--- src/rtl/lsu_pkg.sv ---
// Shared definitions for the load/store unit: funct3 codes, FSM states and
// byte-enable / legality helpers.
package lsu_pkg;

  localparam logic [2:0] F3_B  = 3'b000;
  localparam logic [2:0] F3_H  = 3'b001;
  localparam logic [2:0] F3_W  = 3'b010;
  localparam logic [2:0] F3_BU = 3'b100;
  localparam logic [2:0] F3_HU = 3'b101;

  typedef enum logic [1:0] {
    StIdle,
    StIssue,
    StWait,
    StResp
  } lsu_state_e;

  // Loads always fetch the full word; the lane is picked on the way back.
  function automatic logic [3:0] calc_be(input logic       we,
                                         input logic [2:0] funct3,
                                         input logic [1:0] addr_lo);
    logic [3:0] be;
    be = 4'b1111;
    if (we) begin
      case (funct3)
        F3_B:    be = 4'b0001 << addr_lo;
        F3_H:    be = addr_lo[1] ? 4'b1100 : 4'b0011;
        default: be = 4'b1111;
      endcase
    end
    return be;
  endfunction

  function automatic logic req_ok(input logic       we,
                                  input logic [2:0] funct3,
                                  input logic [1:0] addr_lo);
    logic legal;
    logic misaligned;
    case (funct3)
      F3_B, F3_H, F3_W: legal = 1'b1;
      F3_BU, F3_HU:     legal = ~we;
      default:          legal = 1'b0;
    endcase
    misaligned = ((funct3[1:0] == 2'b01) && addr_lo[0]) ||
                 ((funct3[1:0] == 2'b10) && (addr_lo != 2'b00));
    return legal && !misaligned;
  endfunction

endpackage

--- src/rtl/load_store_unit_load_align.sv ---
// Picks the addressed byte/half lane out of a memory word and sign- or
// zero-extends it according to the load funct3.
module load_align
  import lsu_pkg::*;
(
  input  logic [31:0] word_i,
  input  logic [1:0]  addr_lo_i,
  input  logic [2:0]  funct3_i,
  output logic [31:0] data_o
);

  logic [7:0]  byte_sel;
  logic [15:0] half_sel;

  always_comb begin
    byte_sel = word_i[{addr_lo_i, 3'b000} +: 8];
    half_sel = addr_lo_i[1] ? word_i[31:16] : word_i[15:0];
    case (funct3_i)
      F3_B:    data_o = {{24{byte_sel[7]}}, byte_sel};
      F3_H:    data_o = {{16{half_sel[15]}}, half_sel};
      F3_BU:   data_o = {24'b0, byte_sel};
      F3_HU:   data_o = {16'b0, half_sel};
      default: data_o = word_i;
    endcase
  end

endmodule

--- src/rtl/load_store_unit.sv ---
// Single-outstanding load/store responder in front of a word-wide synchronous
// SRAM; rejects illegal and misaligned requests without touching memory.
module load_store_unit
  import lsu_pkg::*;
#(
  parameter int unsigned ADDR_W  = 32,
  parameter int unsigned MEM_LAT = 1
) (
  input  logic              clk,
  input  logic              reset,
  input  logic              req_valid,
  output logic              req_ready,
  input  logic              req_we,
  input  logic [2:0]        req_funct3,
  input  logic [ADDR_W-1:0] req_addr,
  input  logic [31:0]       req_wdata,
  output logic              rsp_valid,
  output logic [31:0]       rsp_rdata,
  output logic              rsp_err,
  output logic              mem_en,
  output logic              mem_we,
  output logic [3:0]        mem_be,
  output logic [ADDR_W-3:0] mem_addr,
  output logic [31:0]       mem_wdata,
  input  logic [31:0]       mem_rdata
);

  localparam int unsigned CntW = 3;

  lsu_state_e        state_q, state_d;
  logic              ready_q, ready_d;
  logic              we_q, we_d;
  logic [2:0]        funct3_q, funct3_d;
  logic [ADDR_W-1:0] addr_q, addr_d;
  logic [31:0]       wdata_q, wdata_d;
  logic [CntW-1:0]   cnt_q, cnt_d;
  logic [31:0]       rdata_q, rdata_d;
  logic              err_q, err_d;
  logic [31:0]       load_data;

  load_align u_load_align (
    .word_i   (mem_rdata),
    .addr_lo_i(addr_q[1:0]),
    .funct3_i (funct3_q),
    .data_o   (load_data)
  );

  always_comb begin
    state_d  = state_q;
    we_d     = we_q;
    funct3_d = funct3_q;
    addr_d   = addr_q;
    wdata_d  = wdata_q;
    cnt_d    = cnt_q;
    rdata_d  = rdata_q;
    err_d    = err_q;
    unique case (state_q)
      StIdle: begin
        // ready_q is only ever set while idle, so it alone qualifies the handshake
        if (req_valid && ready_q) begin
          we_d     = req_we;
          funct3_d = req_funct3;
          addr_d   = req_addr;
          wdata_d  = req_wdata;
          if (!req_ok(req_we, req_funct3, req_addr[1:0])) begin
            rdata_d = '0;
            err_d   = 1'b1;
            state_d = StResp;
          end else begin
            state_d = StIssue;
          end
        end
      end
      StIssue: begin
        if (we_q) begin
          rdata_d = '0;
          err_d   = 1'b0;
          state_d = StResp;
        end else begin
          cnt_d   = CntW'(MEM_LAT);
          state_d = StWait;
        end
      end
      StWait: begin
        if (cnt_q == CntW'(1)) begin
          rdata_d = load_data;
          err_d   = 1'b0;
          state_d = StResp;
        end else begin
          cnt_d = cnt_q - CntW'(1);
        end
      end
      StResp:  state_d = StIdle;
      default: state_d = StIdle;
    endcase
    ready_d = (state_d == StIdle);
  end

  always_ff @(posedge clk or negedge reset) begin
    if (!reset) begin
      state_q  <= StIdle;
      ready_q  <= 1'b0;
      we_q     <= 1'b0;
      funct3_q <= '0;
      addr_q   <= '0;
      wdata_q  <= '0;
      cnt_q    <= '0;
      rdata_q  <= '0;
      err_q    <= 1'b0;
    end else begin
      state_q  <= state_d;
      ready_q  <= ready_d;
      we_q     <= we_d;
      funct3_q <= funct3_d;
      addr_q   <= addr_d;
      wdata_q  <= wdata_d;
      cnt_q    <= cnt_d;
      rdata_q  <= rdata_d;
      err_q    <= err_d;
    end
  end

  assign req_ready = ready_q;
  assign rsp_valid = (state_q == StResp);
  assign rsp_rdata = rdata_q;
  assign rsp_err   = err_q;
  assign mem_en    = (state_q == StIssue);
  assign mem_we    = mem_en & we_q;
  assign mem_be    = mem_en ? calc_be(we_q, funct3_q, addr_q[1:0]) : 4'b0000;
  assign mem_addr  = addr_q[ADDR_W-1:2];

  always_comb begin
    case (funct3_q[1:0])
      2'b00:   mem_wdata = {4{wdata_q[7:0]}};
      2'b01:   mem_wdata = {2{wdata_q[15:0]}};
      default: mem_wdata = wdata_q;
    endcase
  end

endmodule

--- config.mk ---
export PLATFORM = asap7
export DESIGN_NAME = load_store_unit
export DESIGN_NICKNAME = d
export VERILOG_FILES = /design/src/rtl/lsu_pkg.sv /design/src/rtl/load_store_unit_load_align.sv /design/src/rtl/load_store_unit.sv
export SDC_FILE = /design/constraint.sdc
export NUM_CORES = 1
export LEC_CHECK = 0
export BUFFER_PORTS_ARGS = -buffer_cell BUFx2_ASAP7_75t_R
export CAP_MARGIN = 10
export CORE_ASPECT_RATIO = 1.5
export CORE_UTILIZATION = 45
export CORNER = BC
export DETAILED_ROUTE_END_ITERATION = 6
export HOLD_SLACK_MARGIN = 5.0
export PLACE_DENSITY = 0.72
export SYNTH_ARGS = -nofsm -noshare
export SYNTH_HDL_FRONTEND = slang
export SYNTH_SLANG_ARGS = --single-unit
--- constraint.sdc ---
# times in ps, capacitances in fF
create_clock -name clk -period 365 [get_ports clk]
set_input_delay 18.25 -clock clk [delete_from_list [all_inputs] [get_ports clk]]
set_output_delay 18.25 -clock clk [all_outputs]
set_load 2 [all_outputs]
Yosys cells after proc, flatten, opt, wreduce, memory -nomap -nowiden
Cells that the tools add are included.

Flip-flop bits (word level): 107. Bits in latches: 0. Memory bits (writable): 0. Bits in read-only memories: 0. Bits of input ports: 103. Output and inout port bits: 103. Logic and storage cells: 81. Memories kept: 0.

Add/sub/neg operators: 1. Multipliers: 0. Div/mod/pow operators: 0. $lt $le $gt $ge: 0. Equal/unequal tests: 20. Shift operators: 2. Muxes and demuxes: 28. Bitwise logic cells: 2. Reduce and logical (&&, ||, !) cells: 19.

Operator list (count): 2-to-1 mux 32 bit (4); one-hot mux 32 bit (4 select lines) (1); one-hot mux 32 bit (3 select lines) (1); one-hot mux 32 bit (2 select lines) (1); variable part select 32 x 6 -> 8 bit (1); 2-to-1 mux 16 bit (1); equality test 3 bit (second input constant) (4); 2-to-1 mux 4 bit (3); != test 2 bit (second input constant) (5); equality test 3 x 1 -> 1 bit (second input constant) (3); one-hot mux 2 bit (4 select lines) (1); one-hot mux 4 bit (2 select lines) (1); 2-to-1 mux 1 bit (7); equality test 2 x 1 -> 1 bit (second input constant) (3); equality test 2 bit (second input constant) (3); zero test 2 bit (3); zero test 3 bit (2); 2-to-1 mux 2 bit (3); 2-to-1 mux 3 bit (2); one-hot mux 3 bit (2 select lines) (1); AND reduction 5 bit (1); logical AND 1 bit (4); nonzero test 2 bit (2); << shifter 1 x 2 -> 4 bit (first input constant) (1); other kinds (14) (14).

Longest topological paths before layout
Gate-level depths: netlist of run 1.

Depth after elaboration: 10. Depth in mapped cells: 8. Depth with buffers taken out: 5.

Modules after synthesis
Synthesis of run 1 repeated with hierarchy kept, for this count alone.

Cell total of the unflattened synthesis: 656. Area, all modules: 86.955 µm².

By module, submodules not included: load_store_unit (instances 1, cells an instance 554, area an instance 76.370 µm², seq. area each 40.562 µm²); load_align (instances 1, cells an instance 102, area an instance 10.585 µm², seq. area each 0.000 µm²).

Least setup slack after synthesis of run 1
OpenSTA, ideal clock, no wires.

Path type: reg-to-reg. Start: register state_q[1]. End: register rdata_q[10], in the netlist rsp_rdata[10]. Arrival time: 176.0 ps. Required time: 349.6 ps. Setup slack: 173.6 ps. Cell stages (with the launch flop): 7. Buffers on the path: 2. Clock period less this slack: 191.4 ps. Cells stage by stage: DFFASRHQNx1 BUFx2 AND5x1 AOI211x1 BUFx6f OR3x1 OAI22x1.

Word-level cells in the longest chain between the ends: 3. Elaborated cells between the ends (all ways): 10. Those cells by class: eq/ne: 6; mux: 1; reduce/logical: 3.

RTL lines: start: declaration (RTL line load_store_unit.sv:30) `lsu_state_e state_q, state_d;`; start signal: assignment (RTL line load_store_unit.sv:101) `state_q <= StIdle;`; start signal: assignment (RTL line load_store_unit.sv:111) `state_q <= state_d;`; equality test 2 bit, or another cell as far along (RTL line load_store_unit.sv:57) `unique case (state_q)`; != test 2 bit (no line), or another cell as far along; AND reduction 5 bit (no line); end signal: assignment (RTL line load_store_unit.sv:118) `rdata_q <= rdata_d;`; end: declaration (RTL line load_store_unit.sv:37) `logic [31:0] rdata_q, rdata_d;`.

Parallel ways exist; a longest one is shown, timed or not. A chain may end at the register's enable or synchronous reset.

Worst setup path after layout of run 1
Start: register state_q[1]. End: register rdata_q[13], in the netlist rsp_rdata[13].

Same word-level chain as after synthesis.

==> flow_metrics.env, run 1 <==
export IMPL_fin_cells=1246
export IMPL_path_class="flip-flop to flip-flop"
export IMPL_globalRouteOverflowTotal=0
export IMPL_dr_wl_m3_um=1260
export IMPL_diodes=0
export IMPL_clock_sinks=107
export IMPL_synth_area_per_cell_um2=0.131
export IMPL_dp_hpwl_um=1610
export IMPL_synth_distinct_cells=29
export IMPL_track_usage_pct=11.1
export IMPL_worstSkewPairLatency_ps=50
export IMPL_setup_viol=0
export IMPL_finalMaxSlewViolations=0
export IMPL_synth_most_common_cell="INVx1"
export IMPL_grt_max_degree=54
export IMPL_cts_max_level=3
export IMPL_ys_seq_area_share_pct=45.7
export IMPL_drtPass1Iterations=4
export IMPL_tns_ps=0
export IMPL_wl_per_cell_um=1.87
export IMPL_io_buffers=205
export IMPL_hold_path_class="primary input to flip-flop"
export IMPL_fin_nets=1218
export IMPL_grt_pass1_wl_um=3650
export IMPL_synthTopCellsByArea="DFFASRHQNx1, AO21x1, AND2x2"
export IMPL_ys_flop_type="DFFASRHQNx1"
export IMPL_hold_violations=0
export IMPL_ant_nets=0
export IMPL_crit_arrival_ps=345
export IMPL_cp_data_required_time_ps=402
export IMPL_ios=206
export IMPL_gp_congestion=0.531
export IMPL_final_layout_size_suffix_gt1_share_pct=49.9
export IMPL_synth_seq_cells=107
export IMPL_cts_root_buffer="BUFx4"
export IMPL_end_kind="flip-flop"
export IMPL_max_freq_ghz=3.24
export IMPL_fill_cells=1016
export IMPL_drt_m2_wl_um=711
export IMPL_cellLeakagePower_nw=58.1
export IMPL_async_reset_ff_share_pct=100
export IMPL_cp_max_fo=28
export IMPL_die_h_um=19.2
export IMPL_drt_iter0_markers=132
export IMPL_yosysWarnings=1
export IMPL_die_area_um2=258
export IMPL_syn_inst=679
export IMPL_p_per_area_nw_per_um2=21300
export IMPL_min_period_ps=308
export IMPL_period_share_pct=84.5
export IMPL_clk_pin_slew_ps=23
export IMPL_dieWidth_um=13.5
export IMPL_path_cells="INVx1 > AND5x1 > AOI211x1 > OR3x1 > OAI22x1 > BUFx2"
export IMPL_rsz0062_at_grt="false"
export IMPL_max_slew_margin_pct=36.1
export IMPL_synthTopCellsByCount="INVx1, DFFASRHQNx1, AO21x1"
export IMPL_fin_util_pct=63.0
export IMPL_initial_utilization_pct=45.8
export IMPL_drc=0
export IMPL_routed_via_density=6.18
export IMPL_critPathBufInv=2
export IMPL_coreArea_um2=194
export IMPL_rows=63
export IMPL_netlist_area_leader_share_pct=45.7
export IMPL_worst_pin_slew_ps=205
export IMPL_grt_pass1_vias=7617
export IMPL_status="completed"
export IMPL_synth_area_um2=88.7
export IMPL_route_m4_wl_um=244
export IMPL_irDropWorstVdd_mv=6.57
export IMPL_cp_slowest_cell="DFFASRHQNx1"
export IMPL_dp_cells=1046
export IMPL_area_delta_synth_final_pct=37.5
export IMPL_cts_tree="done"
export IMPL_cts_buffers=9
export IMPL_cp_start_kind="flip-flop"
export IMPL_skew_ps=3.44
export IMPL_crit_family="simple AND/OR/NAND/NOR gates"
export IMPL_vias=7698
export IMPL_max_stage_delay_ps=72
export IMPL_netlist_top_cell_by_area="DFFASRHQNx1"
export IMPL_maxCapViolations=0
export IMPL_routed_wl_um=2330
export IMPL_clk_path_buf_depth=2
-- timing repair --
item,CTS,global route
setup buffers,0,0
hold buffers,184,0
gates resized for setup,0,0
hold endpoints to repair,112,0
-- cells in the final DEF (no fill, tap or decap), drive strengths merged --
master	instances
AND2	80
AND3	3
AND4	3
AND5	3
AO21	93
AO22	18
AO221	10
AO32	19
AOI21	8
AOI211	2
BUF	412
DFFASRHQN	107
INV	126
NAND2	38
NOR2	11
OA21	26
OA211	25
OA22	1
OAI21	6
OAI22	6
OR2	5
OR3	9
OR4	2
TIEHI	107
-- worst min-delay path, delay by kind of cell --
family                 cells  cell delay [ps]
AO/OA/AOI/OAI              2               27
buffers and inverters      3               27
-- metal layers --
metal	global-route usage, %	share of wire [%]	vias to the layer above
M1	-	-	2956
M2	21.1	31	4109
M3	25.2	54	515
M4	3.60	10	118
M5	3.91	4.8	0
M6	0	0	0
M7	0	0	-
-- power breakdown --
group,internal (mW),total [mW],switching [mW]
sequential,0.682,0.801,0.120
combinational,0.751,1.54,0.794
clock,0.0990,0.252,0.153
-- state kept, by name, indices dropped and copies added, names as in the netlist --
name and count:
addr_q 32, cnt_q 3, funct3_q 3, req_ready 1, rsp_err 1, rsp_rdata 32, state_q 2, wdata_q 32
we_q 1
-- per-stage QoR --
stage	instance area (um^2)	worst slack (ps)	total power, mW	hold slack, ps
5_1_grt	122	51.4	2.69	5.31
2_1_floorplan	93.4	174	2.01	1.35
6_report	122	56.7	2.60	7.02
4_1_cts	122	65.1	2.60	5.19
3_5_place_dp	107	69.7	2.30	22.4
3_3_place_gp	107	73.0	2.29	22.8
-- logic make-up (layout without fill, tap and decap cells) --
kind of cell | Yosys count | after routing | share of synthesized area, %
AO/OA/AOI/OAI | 214 | 214 | 25.7
buffers and inverters | 203 | 538 | 13.0
AND/OR/NAND/NOR | 154 | 154 | 15.6
flip-flops | 107 | 107 | 45.7
other | 1 | 107 | 0.0493
-- worst paths after layout --
| path | from | to | slack, ps | cells after the start |
|---|---|---|---|---|
| max | state_q[1] | rsp_rdata[13] | 57 | 6 |
| max reg2reg | state_q[1] | rsp_rdata[13] | 57 | 6 |
| min | mem_rdata[2] | rsp_rdata[2] | 7 | 5 |
| max in group asynchronous | reset | wdata_q[7] | 296 | 5 |
| min in group asynchronous | reset | addr_q[9] | 18 | 5 |
| min reg2reg | rsp_rdata[11] | rsp_rdata[11] | 39 | 1 |
-- layout make-up --
class | instances | area [um^2] | share of cell area, %
Clock buffer | 11 | 1.33 | 1.09
Inverter | 121 | 5.31 | 4.35
Sequential cell | 107 | 40.6 | 33.2
Multi-Input combinational cell | 368 | 36.6 | 30.0
Timing Repair Buffer | 401 | 29.5 | 24.2
Clock inverter | 5 | 0.423 | 0.347
Tie cell | 107 | 4.68 | 3.84
Tap cell | 126 | 3.67 | 3.01
Power figures use the tool's default switching activity.
==> run 2, diff against run 1 <==
==> constraint.sdc (replaced) <==
# times in ps, capacitances in fF
create_clock -name clk -period 318 [get_ports clk]
set_input_delay 15.9 -clock clk [delete_from_list [all_inputs] [get_ports clk]]
set_output_delay 15.9 -clock clk [all_outputs]
set_load 2 [all_outputs]
==> flow_metrics.env, run 2 (same netlist as run 1, synthesis figures left out) <==
export IMPL_status="completed"
export IMPL_skew_ps=4.37
export IMPL_finalMaxSlewViolations=0
export IMPL_p_sw_share_pct=41.3
export IMPL_final_layout_size_suffix_gt1_share_pct=50.8
export IMPL_cp_slowest_cell="DFFASRHQNx1"
export IMPL_cts_buffers=9
export IMPL_reg2reg_setup_slack_ps=63
export IMPL_path_depth=6
export IMPL_maxCapViolations=0
export IMPL_track_usage_pct=11.2
export IMPL_dp_hpwl_um=1610
export IMPL_clk_pin_slew_ps=25
export IMPL_use_m4_pct=3.57
export IMPL_drt_iter0_markers=152
export IMPL_multi_input_area_um2=36.6
export IMPL_routed_via_density=6.15
export IMPL_gp_congestion=0.533
export IMPL_period_share_pct=81.6
export IMPL_die_area_um2=258
export IMPL_fin_nets=1239
export IMPL_cts_root_buffer="BUFx4"
export IMPL_cts_tree="done"
export IMPL_pwr_share_clk_pct=9.7
export IMPL_endpoint="mem_be[1]"
export IMPL_worstReg2RegStart="state_q[0]"
export IMPL_cp_max_fo=25
export IMPL_grt_max_degree=50
export IMPL_r2r_end="rsp_rdata[13]"
export IMPL_ff2ff_path_depth=7
export IMPL_power_internal_mw=1.76
export IMPL_min_period_ps=259
export IMPL_cts_setup_buffers=0
export IMPL_power_frac_comb_pct=59.9
export IMPL_layout_common_cells="BUFx2, INVx1, DFFASRHQNx1, TIEHIx1, AO21x1"
export IMPL_grt_pass1_vias=7671
export IMPL_cp_data_required_time_ps=302
export IMPL_max_freq_ghz=3.86
export IMPL_tns_ps=0
export IMPL_startpoint="funct3_q[1]"
export IMPL_area_delta_synth_final_pct=39.3
export IMPL_max_stage_delay_ps=50
export IMPL_cellLeakagePower_nw=59.2
export IMPL_p_switching_mw=1.23
export IMPL_routed_wl_um=2330
export IMPL_rows=63
export IMPL_vias=7791
export IMPL_clk_path_buf_depth=2
export IMPL_power_mw=2.99
export IMPL_critPathBufInv=2
export IMPL_crit_family="simple AND/OR/NAND/NOR gates"
export IMPL_seqPwrFrac_pct=30.4
export IMPL_worst_pin_slew_ps=143
export IMPL_register_area_um2=40.6
export IMPL_crit_arrival_ps=243
export IMPL_layout_commonest_cell="BUFx2"
export IMPL_cp_common_cell="AND2x2"
export IMPL_m2_usage_pct=21.8
export IMPL_irDropWorstVdd_mv=7.38
export IMPL_cp_start_kind="flip-flop"
export IMPL_grt_pass1_wl_um=3700
export IMPL_hold_violations=0
export IMPL_coreArea_um2=194
export IMPL_io_buffers=205
export IMPL_setup_viol=0
export IMPL_globalRouteOverflowTotal=0
export IMPL_worst_slack_ps=58.6
export IMPL_diodes=0
export IMPL_clock_sinks=107
export IMPL_path_cells="BUFx3 > AND2x2 > AND2x2 > OA21x2 > NOR2x1 > BUFx2"
export IMPL_dieWidth_um=13.5
export IMPL_fill_cells=984
export IMPL_p_per_area_nw_per_um2=24200
export IMPL_grt_busiest_layer="M3"
export IMPL_hold_path_class="primary input to async pin"
export IMPL_end_kind="primary output"
export IMPL_max_slew_margin_pct=55.4
export IMPL_grt_use_m3_pct=24.8
export IMPL_wl_per_cell_um=1.84
export IMPL_rsz0062_at_grt="false"
export IMPL_die_h_um=19.2
export IMPL_ios=206
export IMPL_ant_nets=0
export IMPL_initial_utilization_pct=45.8
export IMPL_drc=0
export IMPL_place_ws_ps=94.4
export IMPL_path_class="flip-flop to primary output"
export IMPL_cts_max_level=3
export IMPL_worstSkewPairLatency_ps=52
export IMPL_drtPass1Iterations=4
run 2: power groups by stage:
stage / clock network [mW] / logic (mW) / registers, mW
after floorplan: 0 / 1.41 / 0.900
after global placement: 0 / 1.71 / 0.922
after detailed placement: 0 / 1.71 / 0.925
after CTS: 0.290 / 1.79 / 0.910
after global routing: 0.305 / 1.87 / 0.922
final: 0.288 / 1.79 / 0.910
run 2: worst min-delay path: stages:
cell and delay [ps]:
BUFx2 10, BUFx2 12, BUFx2 15, BUFx2 31
run 2: metrics by stage:
step | hold WS, ps | instance area [um^2] | util, % | instances
finish | 6.24 | 124 | 63.8 | 1267
global route | 5.09 | 124 | 63.8 | 1267
CTS | 5.03 | 123 | 63.6 | 1262
detailed placement | 25.0 | 107 | 55.3 | 1049
global placement | 24.6 | 107 | 55.3 | 1049
floorplan | -1.00 | 93.4 | - | 785
run 2: layer usage:
metal  vias up  wire length (um)
M1        2998                 -
M7           -                 0
M4         120               246
M2        4115               718
M3         558              1230
M5           0               127
M6           0                 0
run 2: worst min path at each step:
stage,startpoint,to,slack (ps),cells past startpoint
floorplan,reset,addr_q[0],-1,0
global placement,reset,addr_q[10],25,1
detailed placement,reset,addr_q[10],25,1
CTS,mem_rdata[30],rsp_rdata[30],5,4
global route,mem_rdata[16],rsp_rdata[16],5,4
finish,reset,addr_q[10],6,4
run 2: layout make-up:
| class | count | share of cell area [%] |
|---|---|---|
| Sequential cell | 107 | 32.8 |
| Tie cell | 107 | 3.79 |
| Inverter | 121 | 4.29 |
| Clock inverter | 6 | 0.460 |
| Multi-Input combinational cell | 368 | 29.6 |
| Clock buffer | 10 | 0.932 |
| Timing Repair Buffer | 422 | 25.2 |
| Tap cell | 126 | 2.97 |
run 2: what timing repair did:
action / 4_1_cts / 5_1_grt
endpoints found under the hold margin: 119 / 5
hold buffers: 197 / 5
setup endpoints to repair: 0 / 0
resized for setup: 0 / 0
==> run 3, diff against run 2 <==
==> constraint.sdc (replaced) <==
# times in ps, capacitances in fF
create_clock -name clk -period 270 [get_ports clk]
set_input_delay 13.5 -clock clk [delete_from_list [all_inputs] [get_ports clk]]
set_output_delay 13.5 -clock clk [all_outputs]
set_load 2 [all_outputs]
==> flow_metrics.env, run 3 (same netlist as run 1, synthesis figures left out) <==
export IMPL_irDropWorstVdd_mv=9.37
export IMPL_seqPwrFrac_pct=30.2
export IMPL_drt_m2_wl_um=738
export IMPL_routed_wl_um=2400
export IMPL_track_usage_pct=11.4
export IMPL_place_ws_ps=10.6
export IMPL_gp_congestion=0.543
export IMPL_cp_max_fo=17
export IMPL_p_per_area_nw_per_um2=28500
export IMPL_cp_start_kind="flip-flop"
export IMPL_initial_utilization_pct=45.8
export IMPL_min_period_ps=258
export IMPL_cts_repair_resized=0
export IMPL_wl_per_cell_um=1.88
export IMPL_fill_cells=1022
export IMPL_cp_data_required_time_ps=257
export IMPL_die_h_um=19.2
export IMPL_diodes=0
export IMPL_ant_nets=0
export IMPL_path_class="flip-flop to primary output"
export IMPL_top_layer="M5"
export IMPL_setup_viol=0
export IMPL_hold_violations=0
export IMPL_area_delta_synth_final_pct=40.8
export IMPL_clk_pin_slew_ps=25
export IMPL_p_sw_share_pct=40.9
export IMPL_dp_cells=1057
export IMPL_clk_path_buf_depth=2
export IMPL_drc=0
export IMPL_routed_via_density=6.19
export IMPL_max_slew_margin_pct=60.4
export IMPL_status="completed"
export IMPL_pwr_share_clk_pct=9.9
export IMPL_drtPass1Iterations=3
export IMPL_period_share_pct=95.7
export IMPL_rows=63
export IMPL_maxCapViolations=0
export IMPL_final_layout_size_suffix_gt1_share_pct=51.3
export IMPL_power_frac_comb_pct=59.9
export IMPL_drt_iter0_markers=159
export IMPL_dp_hpwl_um=1620
export IMPL_worst_pin_slew_ps=127
export IMPL_finalMaxSlewViolations=0
export IMPL_tns_ps=0
export IMPL_cts_root_buffer="BUFx4"
export IMPL_fin_cells=1280
export IMPL_grt_max_degree=71
export IMPL_end_kind="primary output"
export IMPL_whs_ps=4.23
export IMPL_dr_wl_m3_um=1280
export IMPL_layout_common_cells="BUFx2, INVx1, DFFASRHQNx1, TIEHIx1, AO21x1"
export IMPL_die_area_um2=258
export IMPL_p_switching_mw=1.46
export IMPL_grt_pass1_wl_um=3750
export IMPL_ios=206
export IMPL_skew_ps=3.98
export IMPL_grt_pass1_vias=7703
export IMPL_max_freq_ghz=3.87
export IMPL_hold_path_class="primary input to flip-flop"
export IMPL_cts_tree="done"
export IMPL_fin_nets=1252
export IMPL_dieWidth_um=13.5
export IMPL_route_m4_wl_um=261
export IMPL_vias=7924
export IMPL_cellLeakagePower_nw=60.4
export IMPL_worstSkewPairLatency_ps=51
export IMPL_cts_max_level=3
export IMPL_clock_sinks=107
export IMPL_worst_slack_ps=11.7
export IMPL_globalRouteOverflowTotal=0
export IMPL_crit_arrival_ps=245
export IMPL_coreArea_um2=194
export IMPL_rsz0062_at_grt="false"
export IMPL_power_internal_mw=2.11
export IMPL_io_buffers=205
export IMPL_layout_commonest_cell="BUFx2"
export IMPL_cts_buffers=9
-- run 3: cell types whose count changed in the layout (fill, tap and decap cells not counted), sizes merged --
cell | before | now
BUF | 432 | 446
INV | 127 | 125
AOI211 | 2 | 3
-- run 3: worst max-delay path, cell delays in order, from the launching register on --
cell and delay [ps]:
DFFASRHQNx1 53, BUFx3 27, NAND2x1 57, OA21x2 30, BUFx2 16
-- run 3: timing repair --
action,in CTS,in global routing
setup endpoints to repair,0,13
hold endpoints to repair,132,0
setup buffers,0,0
hold buffers,206,0
-- run 3: area by class of cell --
cell class / instances / area (um^2) / area share [%]
flip-flops and latches: 107 / 40.6 / 32.5
clock buffers: 12 / 1.46 / 1.17
inverters: 121 / 5.31 / 4.25
multi-input cells: 369 / 36.7 / 29.4
well taps: 126 / 3.67 / 2.94
repair buffers: 434 / 32.1 / 25.7
clock inverters: 4 / 0.365 / 0.292
tie cells: 107 / 4.68 / 3.75
-- run 3: layer usage --
metal  global-route usage [%]  vias to the layer above
M4                       3.54                      119
M5                       4.08                        0
M3                       25.7                      591
M7                          0                        -
M6                          0                        0
M1                          -                     3027
M2                       22.0                     4187
-- run 3: path summary, 6_finish.rpt --
path | from | depth (start not counted) | end | slack (ps)
max in group asynchronous | reset | 5 | funct3_q[2] | 210
max | funct3_q[0] | 4 | mem_wdata[15] | 12
max reg2reg | state_q[1] | 6 | rsp_rdata[9] | 22
min | mem_rdata[21] | 4 | rsp_rdata[21] | 4
min in group asynchronous | reset | 5 | addr_q[29] | 14
min reg2reg | rsp_rdata[10] | 1 | rsp_rdata[10] | 39
-- run 3: power groups by stage --
stage / Clock (mW) / Sequential, mW / Combinational, mW
floorplan: 0 / 1.06 / 1.66
global placement: 0 / 1.09 / 2.04
detailed placement: 0 / 1.09 / 2.04
CTS: 0.355 / 1.07 / 2.13
global route: 0.368 / 1.09 / 2.23
finish: 0.352 / 1.08 / 2.13
-- run 3: per-stage QoR --
step / instance area (um^2) / total power, mW / utilization [%]
floorplan: 93.4 / 2.72 / -
global placement: 108 / 3.13 / 55.7
detailed placement: 108 / 3.14 / 55.7
CTS: 125 / 3.55 / 64.4
global route: 125 / 3.69 / 64.5
finish: 125 / 3.56 / 64.5
